===== config.mk =====
export PLATFORM = asap7
export DESIGN_NAME = ram_arbiter_flat
export DESIGN_NICKNAME = d
export VERILOG_FILES = /design/src/rtl/ram_pkg.sv /design/src/rtl/ram_arbiter_if.sv /design/src/rtl/ram_arbiter_rr_picker.sv /design/src/rtl/ram_arbiter.sv /design/src/flat_wrapper.sv
export SDC_FILE = /design/constraint.sdc
export NUM_CORES = 1
export LEC_CHECK = 0
export CORE_ASPECT_RATIO = 1.2
export CORE_MARGIN = 1.2
export CORE_UTILIZATION = 35
export CORNER = TC
export DETAILED_ROUTE_END_ITERATION = 8
export DONT_BUFFER_PORTS = 1
export GPL_ROUTABILITY_DRIVEN = 0
export GPL_TIMING_DRIVEN = 0
export PLACE_DENSITY = 0.62
export SYNTH_ARGS = -nofsm -noshare
export SYNTH_HDL_FRONTEND = slang
export SYNTH_HIERARCHICAL = 1
export SYNTH_MINIMUM_KEEP_SIZE = 0
export SYNTH_SLANG_ARGS = --single-unit

===== constraint.sdc =====
# times in ps, capacitances in fF
create_clock -name clk -period 350 [get_ports clk]
set_clock_uncertainty 20 [all_clocks]
set_input_delay 87.5 -clock clk [delete_from_list [all_inputs] [get_ports clk]]
set_output_delay 87.5 -clock clk [all_outputs]
set_load 5 [all_outputs]

===== src/rtl/ram_pkg.sv =====
// Shared constants and types for the level/score RAM arbiter.
package ram_pkg;

  localparam int NREQ   = 4;
  localparam int ADDR_W = 8;
  localparam int DATA_W = 8;

  localparam logic RW_WRITE = 1'b1;
  localparam logic RW_READ  = 1'b0;

  typedef enum logic [1:0] {
    IDLE   = 2'd0,
    ACCESS = 2'd1,
    RDWAIT = 2'd2
  } arb_state_t;

  // One-hot acknowledge vector for a grant index.
  function automatic logic [NREQ-1:0] grant_onehot(input logic [1:0] idx);
    return {{(NREQ-1){1'b0}}, 1'b1} << idx;
  endfunction

endpackage


===== src/rtl/ram_arbiter_if.sv =====
// Requester bus plus RAM primitive connection for ram_arbiter.
interface ram_arbiter_if;
  import ram_pkg::*;

  logic [NREQ-1:0]        req;
  logic [NREQ-1:0]        we;
  logic [NREQ*ADDR_W-1:0] addr;
  logic [NREQ*DATA_W-1:0] wdata;
  logic [NREQ-1:0]        ack;
  logic [DATA_W-1:0]      rdata;
  logic                   busy;
  logic [1:0]             grant_id;
  logic [ADDR_W-1:0]      ram_addr;
  logic [DATA_W-1:0]      ram_wdata;
  logic                   ram_r_w;
  logic [DATA_W-1:0]      ram_rdata;

  // Requesters and the RAM primitive together form the master side.
  modport master (
    output req, we, addr, wdata, ram_rdata,
    input  ack, rdata, busy, grant_id, ram_addr, ram_wdata, ram_r_w
  );

  modport slave (
    input  req, we, addr, wdata, ram_rdata,
    output ack, rdata, busy, grant_id, ram_addr, ram_wdata, ram_r_w
  );

endinterface


===== src/rtl/ram_arbiter_rr_picker.sv =====
// Combinational 4-way rotating-priority encoder; the slot after i_last_grant
// has highest priority and i_last_grant itself has lowest.
module rr_picker
  import ram_pkg::*;
(
  input  logic [NREQ-1:0] i_mask,
  input  logic [1:0]      i_last_grant,
  output logic            o_valid,
  output logic [1:0]      o_idx
);

  logic [1:0] w_cand;

  // Scan from farthest to nearest so the nearest eligible slot wins.
  always_comb begin
    o_valid = |i_mask;
    o_idx   = i_last_grant;
    w_cand  = i_last_grant;
    for (int k = NREQ; k >= 1; k--) begin
      w_cand = i_last_grant + 2'(k);
      if (i_mask[w_cand]) begin
        o_idx = w_cand;
      end else begin
        o_idx = o_idx;
      end
    end
  end

endmodule


===== src/rtl/ram_arbiter.sv =====
// Round-robin arbiter sharing one synchronous single-port RAM between four
// requesters, one transaction at a time.
module ram_arbiter
  import ram_pkg::*;
(
  input  logic          clk,
  input  logic          reset,
  ram_arbiter_if.slave  bus
);

  arb_state_t        r_state;
  logic [1:0]        r_last_grant;
  logic [1:0]        r_grant_id;
  logic [NREQ-1:0]   r_ack;
  logic [DATA_W-1:0] r_rdata;
  logic              r_busy;
  logic [ADDR_W-1:0] r_ram_addr;
  logic [DATA_W-1:0] r_ram_wdata;
  logic              r_ram_r_w;
  logic              r_is_write;

  logic [NREQ-1:0]   w_eligible;
  logic              w_valid;
  logic [1:0]        w_idx;

  // A requester acknowledged this cycle is not eligible again until next cycle.
  assign w_eligible = bus.req & ~r_ack;

  rr_picker u_picker (
    .i_mask       (w_eligible),
    .i_last_grant (r_last_grant),
    .o_valid      (w_valid),
    .o_idx        (w_idx)
  );

  // Arbitration FSM with all outputs registered.
  always_ff @(posedge clk) begin
    if (!reset) begin
      r_state      <= IDLE;
      r_last_grant <= 2'd3;
      r_grant_id   <= 2'd0;
      r_ack        <= {NREQ{1'b0}};
      r_rdata      <= {DATA_W{1'b0}};
      r_busy       <= 1'b0;
      r_ram_addr   <= {ADDR_W{1'b0}};
      r_ram_wdata  <= {DATA_W{1'b0}};
      r_ram_r_w    <= RW_READ;
      r_is_write   <= 1'b0;
    end else begin
      r_ack <= {NREQ{1'b0}};
      case (r_state)
        IDLE: begin
          if (w_valid) begin
            r_ram_addr   <= bus.addr[int'(w_idx)*ADDR_W +: ADDR_W];
            r_ram_wdata  <= bus.wdata[int'(w_idx)*DATA_W +: DATA_W];
            r_ram_r_w    <= bus.we[w_idx] ? RW_WRITE : RW_READ;
            r_is_write   <= bus.we[w_idx];
            r_grant_id   <= w_idx;
            r_last_grant <= w_idx;
            r_busy       <= 1'b1;
            r_state      <= ACCESS;
          end else begin
            r_state <= IDLE;
          end
        end
        ACCESS: begin
          r_ram_r_w <= RW_READ;
          if (r_is_write) begin
            r_ack   <= grant_onehot(r_grant_id);
            r_busy  <= 1'b0;
            r_state <= IDLE;
          end else begin
            r_state <= RDWAIT;
          end
        end
        RDWAIT: begin
          r_rdata <= bus.ram_rdata;
          r_ack   <= grant_onehot(r_grant_id);
          r_busy  <= 1'b0;
          r_state <= IDLE;
        end
        default: begin
          r_ram_r_w <= RW_READ;
          r_busy    <= 1'b0;
          r_state   <= IDLE;
        end
      endcase
    end
  end

  assign bus.ack       = r_ack;
  assign bus.rdata     = r_rdata;
  assign bus.busy      = r_busy;
  assign bus.grant_id  = r_grant_id;
  assign bus.ram_addr  = r_ram_addr;
  assign bus.ram_wdata = r_ram_wdata;
  assign bus.ram_r_w   = r_ram_r_w;

endmodule


===== src/flat_wrapper.sv =====
// flat-port wrapper written by rule: the top's interface ports become plain ports
module ram_arbiter_flat import ram_pkg::*;
  (clk, reset, bus_req, bus_we, bus_addr, bus_wdata, bus_ram_rdata, bus_ack, bus_rdata, bus_busy, bus_grant_id, bus_ram_addr, bus_ram_wdata, bus_ram_r_w);
  ram_arbiter_if bus_i ();
  input  logic clk;
  input  logic reset;
  input wire logic [$bits(bus_i.req)-1:0] bus_req;
  input wire logic [$bits(bus_i.we)-1:0] bus_we;
  input wire logic [$bits(bus_i.addr)-1:0] bus_addr;
  input wire logic [$bits(bus_i.wdata)-1:0] bus_wdata;
  input wire logic [$bits(bus_i.ram_rdata)-1:0] bus_ram_rdata;
  output wire logic [$bits(bus_i.ack)-1:0] bus_ack;
  output wire logic [$bits(bus_i.rdata)-1:0] bus_rdata;
  output wire logic [$bits(bus_i.busy)-1:0] bus_busy;
  output wire logic [$bits(bus_i.grant_id)-1:0] bus_grant_id;
  output wire logic [$bits(bus_i.ram_addr)-1:0] bus_ram_addr;
  output wire logic [$bits(bus_i.ram_wdata)-1:0] bus_ram_wdata;
  output wire logic [$bits(bus_i.ram_r_w)-1:0] bus_ram_r_w;
  assign bus_i.req = bus_req;
  assign bus_i.we = bus_we;
  assign bus_i.addr = bus_addr;
  assign bus_i.wdata = bus_wdata;
  assign bus_i.ram_rdata = bus_ram_rdata;
  assign bus_ack = bus_i.ack;
  assign bus_rdata = bus_i.rdata;
  assign bus_busy = bus_i.busy;
  assign bus_grant_id = bus_i.grant_id;
  assign bus_ram_addr = bus_i.ram_addr;
  assign bus_ram_wdata = bus_i.ram_wdata;
  assign bus_ram_r_w = bus_i.ram_r_w;
  ram_arbiter u_core (.clk(clk), .reset(reset), .bus(bus_i));
endmodule

* After elaboration in Yosys (flattened, before gate mapping)
Cells that the tools add are included.
** Operators by class
- Add/sub/neg operators :: 3
- Multipliers :: 0
- Divide/modulo/power cells :: 0
- Order comparisons :: 4
- Eq/ne operators :: 4
- Shift operators :: 3
- Muxes and demuxes :: 22
- Bitwise gates (word level) :: 3
- Reductions and logical operators :: 5
** Operator list (count)
- 32-bit by 6-bit indexed part select with 8-bit output :: 2
- 2-bit by 3-bit < comparator with 1-bit output (second input constant) :: 4
- 1-bit two-way mux :: 9
- 1-bit binary-select mux with 2-bit select :: 4
- 2-bit two-way mux :: 4
- 4-bit one-hot mux with 2 select lines :: 1
- 2-bit AND reduction :: 3
- 2-bit adder (second input constant) :: 2
- 4-bit bitwise AND :: 1
- 4-bit two-way mux :: 1
- 4-bit inverter :: 1
- 1-bit one-hot mux with 2 select lines :: 2
- 2-bit one-hot mux with 2 select lines :: 1
- 4-bit OR reduction :: 1
- 1-bit by 2-bit left shift with 4-bit output (first input constant) :: 1
- 2-bit by 1-bit adder with 2-bit output (second input constant) :: 1
- 2-bit by 1-bit equality test with 1-bit output (second input constant) :: 1
- 2-bit equality test (second input constant) :: 1
- 2-bit zero test :: 1
- 2-bit by 1-bit != test with 1-bit output (second input constant) :: 1
- 2-bit != test (second input constant) :: 1
- 1-bit inverter :: 1
** Word-level totals
- Bits in registers :: 37
- Bits in latches :: 0
- Memory bits (writable) :: 0
- Memory bits (read-only) :: 0
- Bits of input ports :: 82
- Output and inout bits :: 32
- Word-level logic and storage cells :: 54
- Memories kept :: 0

* Longest topological paths before layout
Gate-level depths: netlist of run 1.
- Word-level depth :: 12
- Gate-level depth with buffers :: 11
- Mapped depth without buffers :: 9

* By module
Netlist of run 1, hierarchy kept.
** Modules (own cells, without submodules)
- ram_arbiter :: instances 1, cells each 290, area an instance 32.236 um2, sequential area each 10.789 um2
- rr_picker :: instances 1, cells each 16, area an instance 1.458 um2, sequential area each 0.000 um2

* Worst setup path before layout of run 1
No wires, ideal clock.
- Kind :: input to register
- From :: in bus_req[3]
- To :: reg u_core.r_ram_addr[6] (netlist: u_core/bus.ram_addr[6])
- Library setup time :: 18.0 ps
- Data arrival time :: 314.4 ps
- Required time :: 312.0 ps
- Slack :: -2.5 ps
- Stages on the path :: 9
- Path buffers :: 1
- Cells stage by stage :: AND2x2 -> AND2x4 -> AO21x1 -> AO32x1 -> AO21x2 -> BUFx2 -> OA211x2 -> NOR2x1 -> AO21x2
** On the way
- Cells in the longest elaborated chain, start to end :: 7
- Elaborated cells between the ends (all ways) :: 13
- Those cells by class :: shift (1); mux (9); bitwise (1); reduce/logical (2)
** Ends and longest elaborated chain
- start, declared :: RTL line flat_wrapper.sv:7 : input wire logic [$bits(bus_i.req)-1:0] bus_req;
- 4-bit bitwise AND * :: RTL line ram_arbiter.sv:27 : assign w_eligible = bus.req & ~r_ack;
- 1-bit binary-select mux with 2-bit select :: RTL line ram_arbiter_rr_picker.sv:21 : if (i_mask[w_cand]) begin
- 1-bit two-way mux (implied by the code) :: RTL line ram_arbiter_rr_picker.sv:21
- 2-bit two-way mux (2 in series) :: RTL line ram_arbiter_rr_picker.sv:21
- 2-bit two-way mux * :: RTL line ram_arbiter_rr_picker.sv:21
- net u_core.w_idx[0] :: RTL line ram_arbiter.sv:24 : logic [1:0] w_idx;
- 32-bit by 6-bit indexed part select with 8-bit output * :: RTL line ram_arbiter.sv:54 : r_ram_addr <= bus.addr[int'(w_idx)*ADDR_W +: ADDR_W];
- end signal, assigned :: RTL line ram_arbiter.sv:45 : r_ram_addr <= {ADDR_W{1'b0}};
- end signal, assigned :: RTL line ram_arbiter.sv:54
- end, declared :: RTL line ram_arbiter.sv:17 : logic [ADDR_W-1:0] r_ram_addr;
Mark *: on every way through the listed nets, which the timed path passes. The rest lies on a longest branch. The select of a mux whose other input is x is not followed.
A chain may end at the register's enable or synchronous reset.

* Worst setup path after layout of run 1
- From :: reg u_core.r_last_grant[1]
- To :: reg u_core.r_is_write
** On the way
- Cells in the longest elaborated chain, start to end :: 8
- Elaborated cells between the ends (all ways) :: 14
- Those cells by class :: add/sub (3); mux (11)
** Ends and longest elaborated chain
- start, declared :: RTL line ram_arbiter.sv:12 : logic [1:0] r_last_grant;
- start signal, assigned :: RTL line ram_arbiter.sv:59 : r_last_grant <= w_idx;
- 2-bit adder :: RTL line ram_arbiter_rr_picker.sv:20 : w_cand = i_last_grant + 2'(k);
- 1-bit binary-select mux with 2-bit select :: RTL line ram_arbiter_rr_picker.sv:21
- 1-bit two-way mux (implied by the code) :: RTL line ram_arbiter_rr_picker.sv:21
- 2-bit two-way mux (2 in series) :: RTL line ram_arbiter_rr_picker.sv:21
- 2-bit two-way mux * :: RTL line ram_arbiter_rr_picker.sv:21
- net u_core.w_idx[1] :: RTL line ram_arbiter.sv:24
- 1-bit binary-select mux with 2-bit select * :: RTL line ram_arbiter.sv:57 : r_is_write <= bus.we[w_idx];
- 1-bit two-way mux (implied by the code) * :: RTL line ram_arbiter.sv:57
- end signal, assigned :: RTL line ram_arbiter.sv:57
- end, declared :: RTL line ram_arbiter.sv:20 : logic r_is_write;
Marked as above.

==> results.toml, run 1 <==
[outcome]
status = "complete, no violations"

[sta]
finalSetupViolCount = 0
rsz0062_at_grt = "no"
fmax_mhz = 2920
slew_headroom = 0.775
final_hold_viol_count = 0
min_period_over_period = 0.978
worst_slew_pin_slew_ps = 72.0
setup_ws_ps = 7.68
fin_tns_setup_ps = 0
holdWs_ps = 19.1
period_needed_ps = 342
slew_viol_final = 0

[pwr]
p_leak_uw = 0.0293
ir_drop_v = 0.00248
p_int_uw = 291
seqPwrFrac = 0.349
p_sw_frac = 0.395
comb_power_share = 0.488
clockPowerShare = 0.163
power_switching_uw = 190
power.density_mw_per_mm2 = 13000

[yosys]
seq_area_frac_synth = 0.320
syn_area_um2 = 33.7
synthCells = 306
ys_warn_count = 34
ys_ff_latch = 37
synth_fp_nets = 388
synth_cell_types = 26
synth.avg_cell_area_um2 = 0.110

[placement]
hpwl_um = 648
pre_cts_slack_ps = -16.9
port-buffer-count = 0
placedInstanceArea_um2 = 36.0

[min_path]
min_path_type = "primary input to register"
min_from = "bus_ram_rdata[1]"
holdPathEnd = "u_core/bus.rdata[1]$_SDFFE_PN0P_"
hold_depth = 1

[worst_setup_path]
cp_data_required_time_ps = 374
path_cells = "INVx2 -> INVx1 -> AO22x1 -> AO32x1 -> AOI21x1 -> BUFx6f -> BUFx12f -> NAND2x1 -> OA211x2 -> NOR2x1 -> AO21x2"
timing.rr.end = "u_core/r_is_write$_SDFFE_PN0P_"
r2r_cells = 11
critPathSlowestCell = "DFFHQNx1"
critPathKind = "register to register"
ff2ff_setup_slack_ps = 8
r2r_start = "u_core/r_last_grant[1]$_SDFFE_PN1P_"
start_kind = "register"
worst_ep_arrival_time_ps = 366
crit_path_max_incr_delay_ps = 64
critPathCaptureType = "register"
crit_family = "compound AO/OA/AOI/OAI gates"
cp_max_fo = 10
crit_buf_inv = 4

[global_route]
grt_use_total = 0.0649
grt_pass1_wl_um = 1200
grt_max_degree = 14
grt_overflow = 0
grt_pass1_vias = 2465

[detailed_routing]
via_per_inst = 6.30
drc = 0
finalWirelength_um = 801
drt-initial-drc-count = 47
routed-via-count = 2474
postRouteAntennaNets = 0
wl_per_cell_um = 2.04
dr.pass1.iters = 3

[floorplan]
dieArea_um2 = 149
die_height_um = 13.1
io_pins = 114
rows = 39
die_w_um = 11.4
initial_core_util = 0.359
core_area_um2 = 93.8

[finish]
regArea_um2 = 10.8
areaGrowthSynthToFinish_pct = 9.65
n_antenna_cell = 0
post-route-util = 0.394
fin_area_um2 = 36.9
drive_gt1_frac = 0.295
multiInputGateArea_um2 = 17.5
n_fill_cell = 499
nets = 396

[run]
maxCapViolCount = 0

[clock_network]
cts.hold.buffers_added = 0
cts_buffers = 5
h-tree-depth = 2
cts_tree = "done"
clock_sinks = 37
insertion_delay_ps = 56
cts_root_buffer = "BUFx2"
clk_path_buf_depth = 2
path_clk_slew_ps = 41
==> power groups by stage <==
stage | clock network (uW) | registers, uW | logic, uW
4_1_cts | 80.5 | 168 | 235
3_3_place_gp | 0 | 174 | 233
5_1_grt | 83.9 | 169 | 247
2_1_floorplan | 0 | 173 | 212
6_report | 78.4 | 168 | 235
3_5_place_dp | 0 | 174 | 235
==> registers in the layout, summed over array words and instances, names as in the netlist <==
name / count
u_core/r_last_grant: 2
u_core/bus.rdata: 8
u_core/bus.ack: 4
u_core/bus.grant_id: 2
u_core/r_is_write: 1
u_core/r_state: 2
u_core/bus.ram_r_w: 1
u_core/bus.ram_wdata: 8
u_core/bus.ram_addr: 8
u_core/bus.busy: 1
==> cells in the mapped netlist <==
cell type	instances	area share
AND2x2	4	0.010
AND2x4	1	0.0043
AND3x1	22	0.057
AND4x1	1	0.0030
AO21x1	19	0.049
AO21x2	12	0.036
AO22x1	2	0.0078
AO32x1	2	0.0069
AOI211x1	3	0.016
AOI21x1	2	0.0069
BUFx12f	2	0.016
BUFx2	10	0.022
BUFx4f	1	0.0035
BUFx6f	4	0.017
DFFHQNx1	37	0.32
INVx1	76	0.099
INVx2	1	0.0017
INVx4	1	0.0026
NAND2x1	38	0.099
NAND3x2	1	0.0087
NOR2x1	19	0.049
NOR2x2	1	0.0043
OA211x2	42	0.15
OA21x2	3	0.0091
OR3x1	1	0.0026
OR4x1	1	0.0030
==> layer usage <==
metal | global-route usage | vias to the layer above | wire [um]
M6 | 0 | 0 | 0
M1 | - | 1001 | -
M7 | 0 | - | 0
M3 | 0.121 | 165 | 351
M2 | 0.122 | 1238 | 273
M5 | 0.0389 | 0 | 74
M4 | 0.0383 | 70 | 102
==> timing repair <==
action,in CTS,in global routing
gates resized for setup,0,2
endpoints found under the setup margin,0,16
setup buffers,0,1
hold endpoints to repair,0,0
==> cell type report <==
type,count,area share
Multi-Input combinational cell,174,0.473
Sequential cell,37,0.292
Inverter,78,0.0943
Tap cell,78,0.0616
Buffer,17,0.0541
Clock buffer,6,0.0154
Clock inverter,2,0.00552
Timing Repair Buffer,1,0.00395
==> logic make-up after synthesis <==
group           synth area share
simple gates               0.241
flops                      0.320
compound gates             0.277
buf+inv                    0.161
==> metrics by stage <==
step | total power, uW | instances
5_1_grt | 500 | 393
3_5_place_dp | 409 | 384
2_1_floorplan | 385 | 306
6_report | 482 | 393
4_1_cts | 484 | 392
3_3_place_gp | 407 | 384
==> worst max path at each step <==
stage / slack, ps / endpoint / cells after the start / from
final: 8 / u_core/r_is_write$_SDFFE_PN0P_ / 11 / u_core/r_last_grant[1]$_SDFFE_PN1P_
after global placement: -13 / u_core/bus.ram_addr[3]$_SDFFE_PN0P_ / 9 / bus_req[3]
after floorplan: 2 / u_core/bus.ram_addr[6]$_SDFFE_PN0P_ / 9 / bus_req[3]
after detailed placement: -17 / u_core/bus.ram_addr[5]$_SDFFE_PN0P_ / 9 / bus_req[3]
after CTS: 0.6 / u_core/r_is_write$_SDFFE_PN0P_ / 11 / u_core/r_last_grant[1]$_SDFFE_PN1P_
after global routing: 1 / u_core/r_is_write$_SDFFE_PN0P_ / 11 / u_core/r_last_grant[1]$_SDFFE_PN1P_
==> placed cells by master (no fill, tap or decap), drive strengths merged, types with 2 or more instances in the layout <==
cell type	Yosys	layout
INV	78	80
OA211	42	42
NAND2	38	38
DFFHQN	37	37
AO21	31	31
BUF	17	24
AND3	22	22
NOR2	20	20
AND2	5	5
AOI211	3	3
OA21	3	3
AOI21	2	2
AO22	2	2
AO32	2	2
Power figures use the tool's default switching activity.
==> run 2, diff against run 1 <==
Settings changed: CORE_MARGIN 1.2 to 2, REMOVE_ABC_BUFFERS from default to 1.
==> run 2 against run 1 <==
Compared with the run above:
- combinational power about the same
- sequential power about the same
- global-route usage decreased by 1.4 points
- core utilization increased by 0.40 points
- clock-buffer cell count increased by 1
- cell area increased by 0.39%
- worst hold slack got worse by 13 ps
- clock power increased by 19%
- flip-flop and latch count unchanged
==> results.toml, run 2 (same netlist as run 1, synthesis figures left out) <==
[clock_network]
clk_path_buf_depth = 2
cts_tree = "done"
insertion_delay_ps = 54
clock_sinks = 37
h-tree-depth = 2
path_clk_slew_ps = 36
cts_root_buffer = "BUFx2"
cts.hold.buffers_added = 0
cts_buffers = 5

[detailed_routing]
m4_length_um = 142
drc = 0
finalWirelength_um = 885
postRouteAntennaNets = 0
routed-via-count = 2483
dr_wl_m3_um = 373
via_per_inst = 6.37
drt-initial-drc-count = 60
wl_per_cell_um = 2.27
wl_m2_um = 296
top_layer = "M5"
dr.pass1.iters = 4

[sta]
period_needed_ps = 342
worst_slew_pin_slew_ps = 129
rsz0062_at_grt = "yes"
fin_tns_setup_ps = 0
slew_viol_final = 0
holdWs_ps = 6.62
fmax_mhz = 2920
final_hold_viol_count = 0
finalSetupViolCount = 0
min_period_over_period = 0.978
slew_headroom = 0.597

[placement]
placedInstanceArea_um2 = 34.7
port-buffer-count = 0
hpwl_um = 647

[run]
maxCapViolCount = 0

[pwr]
power.density_mw_per_mm2 = 13400
seqPwrFrac = 0.342
comb_power_share = 0.469
ir_drop_v = 0.00331
p_sw_frac = 0.372
power_switching_uw = 185
clockPowerShare = 0.189
p_leak_uw = 0.0296
p_int_uw = 311

[finish]
n_antenna_cell = 0
layout_commonest_cell = "INVx1"
final_cell_mix = "72 x INVx1, 42 x OA211x2, 38 x NAND2x1, 37 x DFFHQNx1, 22 x AND3x1"
drive_gt1_frac = 0.292
fin_area_um2 = 37.1
nets = 393
areaGrowthSynthToFinish_pct = 10.1

[worst_setup_path]
r2r_start = "u_core/bus.ack[2]$_SDFF_PN0_"
cp_data_required_time_ps = 373
critPathCaptureType = "register"
critPathKind = "register to register"
worst_ep_arrival_time_ps = 366
cp-startpoint = "u_core/bus.ack[2]$_SDFF_PN0_"
cp_max_fo = 11
start_kind = "register"

[min_path]
min_from = "reset"
min_path_type = "primary input to register"

[floorplan]
core_area_um2 = 93.3
die_w_um = 13.0
dieArea_um2 = 191
rows = 39
die_height_um = 14.7
io_pins = 114
initial_core_util = 0.361

[global_route]
grt_pass1_wl_um = 1220
grt_overflow = 0
grt_use_total = 0.0508
grt_pass1_vias = 2295
grt_max_degree = 31

[outcome]
status = "complete, no violations"
## run 2: cell types whose count changed in the layout (fill, tap and decap cells not counted)
| cell | delta |
|---|---|
| AO21x1 | +1 |
| BUFx4f | -1 |
| INVx2 | +3 |
| BUFx2 | -9 |
| BUFx6f | -2 |
| INVx5 | -2 |
| NAND3x1 | +1 |
| INVx3 | +1 |
| BUFx3 | +7 |
| INVx1 | -3 |
| BUFx24 | +1 |
## run 2: path summary, 6_finish.rpt
kind                                                             to  cells past startpoint  slack (ps)
worst max-delay path            u_core/bus.ram_addr[5]$_SDFFE_PN0P_                     11           8
worst min-delay path            u_core/r_last_grant[0]$_SDFFE_PN1P_                      1           7
worst max register to register  u_core/bus.ram_addr[5]$_SDFFE_PN0P_                     11           8
worst min register to register         u_core/r_state[1]$_SDFF_PN0_                      1          43
## run 2: worst max-delay path: stages (launching register included)
cell      delay [ps]
DFFHQNx1          60
AND2x2            26
INVx2              9
AO22x1            26
AO32x1            32
AOI21x1           26
BUFx10            31
BUFx6f            21
NAND2x1           10
OA211x2           35
NOR2x1            12
AO21x2            20
## run 2: area by class of cell
class | instances | area [um2]
Fill cell | 490 | 56.2
Multi-Input combinational cell | 176 | 17.7
Sequential cell | 37 | 10.8
Inverter | 78 | 3.53
Tap cell | 78 | 2.27
Timing Repair Buffer | 13 | 1.78
Clock buffer | 7 | 0.919
Clock inverter | 1 | 0.0729
## run 2: power by group through the flow
stage | registers [uW] | logic (uW) | clock network [uW]
after floorplan | 174 | 189 | 0
after global placement | 175 | 207 | 0
after detailed placement | 175 | 214 | 0
after CTS | 169 | 225 | 96.1
after global routing | 171 | 245 | 98.8
final | 170 | 233 | 93.6
## run 2: stage by stage
step | setup WS [ps] | cells | power, uW | utilization
after global routing | -2.07 | 390 | 515 | 0.398
after CTS | 1.68 | 384 | 490 | 0.389
after detailed placement | -65.3 | 371 | 389 | 0.372
after global placement | -218 | 367 | 382 | 0.365
final | 7.66 | 390 | 496 | 0.398
after floorplan | -179 | 289 | 363 | -
## run 2: timing repair
item | CTS | global route
endpoints found under the setup margin | 16 | 17
gates resized for setup | 1 | 5
cloned | 0 | 2
setup buffers | 5 | 4
hold endpoints to repair | 0 | 0
pin swaps | 0 | 6
## run 2: metal layers
metal	up-vias	GRT usage
M1	999	-
M2	1242	0.0894
M5	0	0.0240
M7	-	0
M3	184	0.0945
M6	0	0
M4	58	0.0443
==> run 3, diff against run 2 <==
Clock period 350 ps to 290 ps, I/O delays scaled along.
==> run 3 against run 2 <==
Compared with the run above:
- the run now ends with setup timing unresolved
- combinational power grew 41%
- clock-buffer cell count unchanged
- power is 30% higher
- worst hold slack improved by 0.80 ps
- via count is 4.3% higher
- largest cell class unchanged
- largest power group unchanged
- sequential power increased by 21%
- sequential share of layout area is 1.8 points lower
- flip-flop and latch count stayed put
- clock power up 21%
- critical path depth stayed put
- register-to-register slack got worse by 59 ps
==> results.toml, run 3 (same netlist as run 1, synthesis figures left out) <==
[clock_network]
clock_sinks = 37
cts_root_buffer = "BUFx2"
insertion_delay_ps = 54
cts_tree = "done"
h-tree-depth = 2
cts_buffers = 5
clk_path_buf_depth = 2
path_clk_slew_ps = 38

[global_route]
grt_max_degree = 28
grt_pass1_wl_um = 1380
grt_overflow = 0
grt_pass1_vias = 2491
grt_use_total = 0.0584

[outcome]
status = "finished, violations left"
violations = "setup timing"

[floorplan]
rows = 39
initial_core_util = 0.361
core_area_um2 = 93.3
io_pins = 114
dieArea_um2 = 191
die_w_um = 13.0
die_height_um = 14.7

[detailed_routing]
drt-initial-drc-count = 72
dr.pass1.iters = 4
routed-via-count = 2589
via_per_inst = 6.35
postRouteAntennaNets = 0
finalWirelength_um = 955
wl_per_cell_um = 2.34
drc = 0

[worst_setup_path]
ff2ff_setup_slack_ps = -52
crit_buf_inv = 4
critPathCaptureType = "register"
timing.rr.end = "u_core/bus.ram_wdata[6]$_SDFFE_PN0P_"
critPathSlowestCell = "DFFHQNx1"
critPathKind = "register to register"
r2r_cells = 11
worst_ep_arrival_time_ps = 365
start_kind = "register"
r2r_start = "u_core/r_last_grant[0]$_SDFFE_PN1P_"
crit_path_max_incr_delay_ps = 61
cp_max_fo = 7
cp_data_required_time_ps = 313
critPathMostFrequentCell = "INVx1"
path_cells = "INVx1 -> INVx1 -> AO22x1 -> AO32x1 -> AOI21x1 -> BUFx10 -> BUFx12f -> NAND2x1 -> OA211x2 -> NOR2x1 -> AO21x2"
crit_family = "compound AO/OA/AOI/OAI gates"

[placement]
port-buffer-count = 0
placedInstanceArea_um2 = 34.7
hpwl_um = 647
pre_cts_slack_ps = -110

[sta]
finalSetupViolCount = 22
worst_slew_pin_slew_ps = 131
period_needed_ps = 342
slew_viol_final = 0
final_hold_viol_count = 0
setup_ws_ps = -51.8
fmax_mhz = 2930
min_period_over_period = 1.18
rsz0062_at_grt = "yes"
slew_headroom = 0.592

[finish]
layout_commonest_cell = "INVx1"
fin_area_um2 = 39.6
drive_gt1_frac = 0.339
final_cell_mix = "73 x INVx1, 42 x OA211x2, 37 x DFFHQNx1, 36 x NAND2x1, 22 x AND3x1"
n_antenna_cell = 0
nets = 411
areaGrowthSynthToFinish_pct = 17.5

[min_path]
hold_depth = 1
min_from = "bus_ram_rdata[5]"
min_path_type = "primary input to register"
holdPathEnd = "u_core/bus.rdata[5]$_SDFFE_PN0P_"

[pwr]
power.density_mw_per_mm2 = 16300
clockPowerShare = 0.175
p_leak_uw = 0.0330
power_switching_uw = 238
p_int_uw = 408
p_sw_frac = 0.368
comb_power_share = 0.508
seqPwrFrac = 0.317
ir_drop_v = 0.00408

[run]
maxCapViolCount = 0
==> run 3: power groups by stage <==
stage               Clock (uW)  Sequential (uW)  Combinational [uW]
finish                     113              205                 328
global route               119              206                 344
CTS                        116              205                 323
detailed placement           0              211                 258
global placement             0              211                 249
floorplan                    0              210                 228
==> run 3: area by class of cell <==
cell class                      instances  area [um2]
Fill cell                             494        53.7
Timing Repair Buffer                   28        3.85
Clock inverter                          1      0.0729
Clock buffer                            7       0.919
Timing Repair inverter                  2       0.117
Inverter                               78        3.51
Sequential cell                        37        10.8
Multi-Input combinational cell        177        18.1
Tap cell                               78        2.27
==> run 3: metal layers <==
layer	share of wire	GRT usage	wire (um)
M2	0.34	0.106	328
M3	0.43	0.113	413
M4	0.15	0.0445	139
M5	0.076	0.0248	73
M6	0	0	0
M7	0	0	0
==> run 3: timing repair <==
item / in CTS / in global routing
setup endpoints to repair: 23 / 23
endpoints found under the hold margin: 4 / 0
hold buffers: 1 / 0
resized for setup: 19 / 3
pin swaps: 20 / 7
setup buffers: 15 / 3
gates cloned: 9 / 1
==> run 3: worst max path at each step <==
stage,from,end,depth (start not counted)
after floorplan,bus_req[2],u_core/r_last_grant[1]$_SDFFE_PN1P_,8
after global placement,bus_req[2],u_core/r_last_grant[1]$_SDFFE_PN1P_,8
after detailed placement,bus_req[2],u_core/bus.ram_wdata[6]$_SDFFE_PN0P_,11
after CTS,u_core/bus.ack[2]$_SDFF_PN0_,u_core/bus.ram_wdata[6]$_SDFFE_PN0P_,11
after global routing,u_core/r_last_grant[0]$_SDFFE_PN1P_,u_core/bus.ram_wdata[6]$_SDFFE_PN0P_,11
final,u_core/r_last_grant[0]$_SDFFE_PN1P_,u_core/bus.ram_wdata[6]$_SDFFE_PN0P_,11
==> run 3: per-stage QoR <==
stage                      util  TNS, ps  hold WS (ps)  instances  power [uW]
after CTS                 0.419     -870          5.91        404         643
after floorplan               -    -4282          42.1        289         438
after global placement    0.365    -5175          44.5        367         461
after global routing      0.425    -1151          2.60        408         670
after detailed placement  0.372    -1835          45.3        371         470
final                     0.425     -924          7.41        408         646
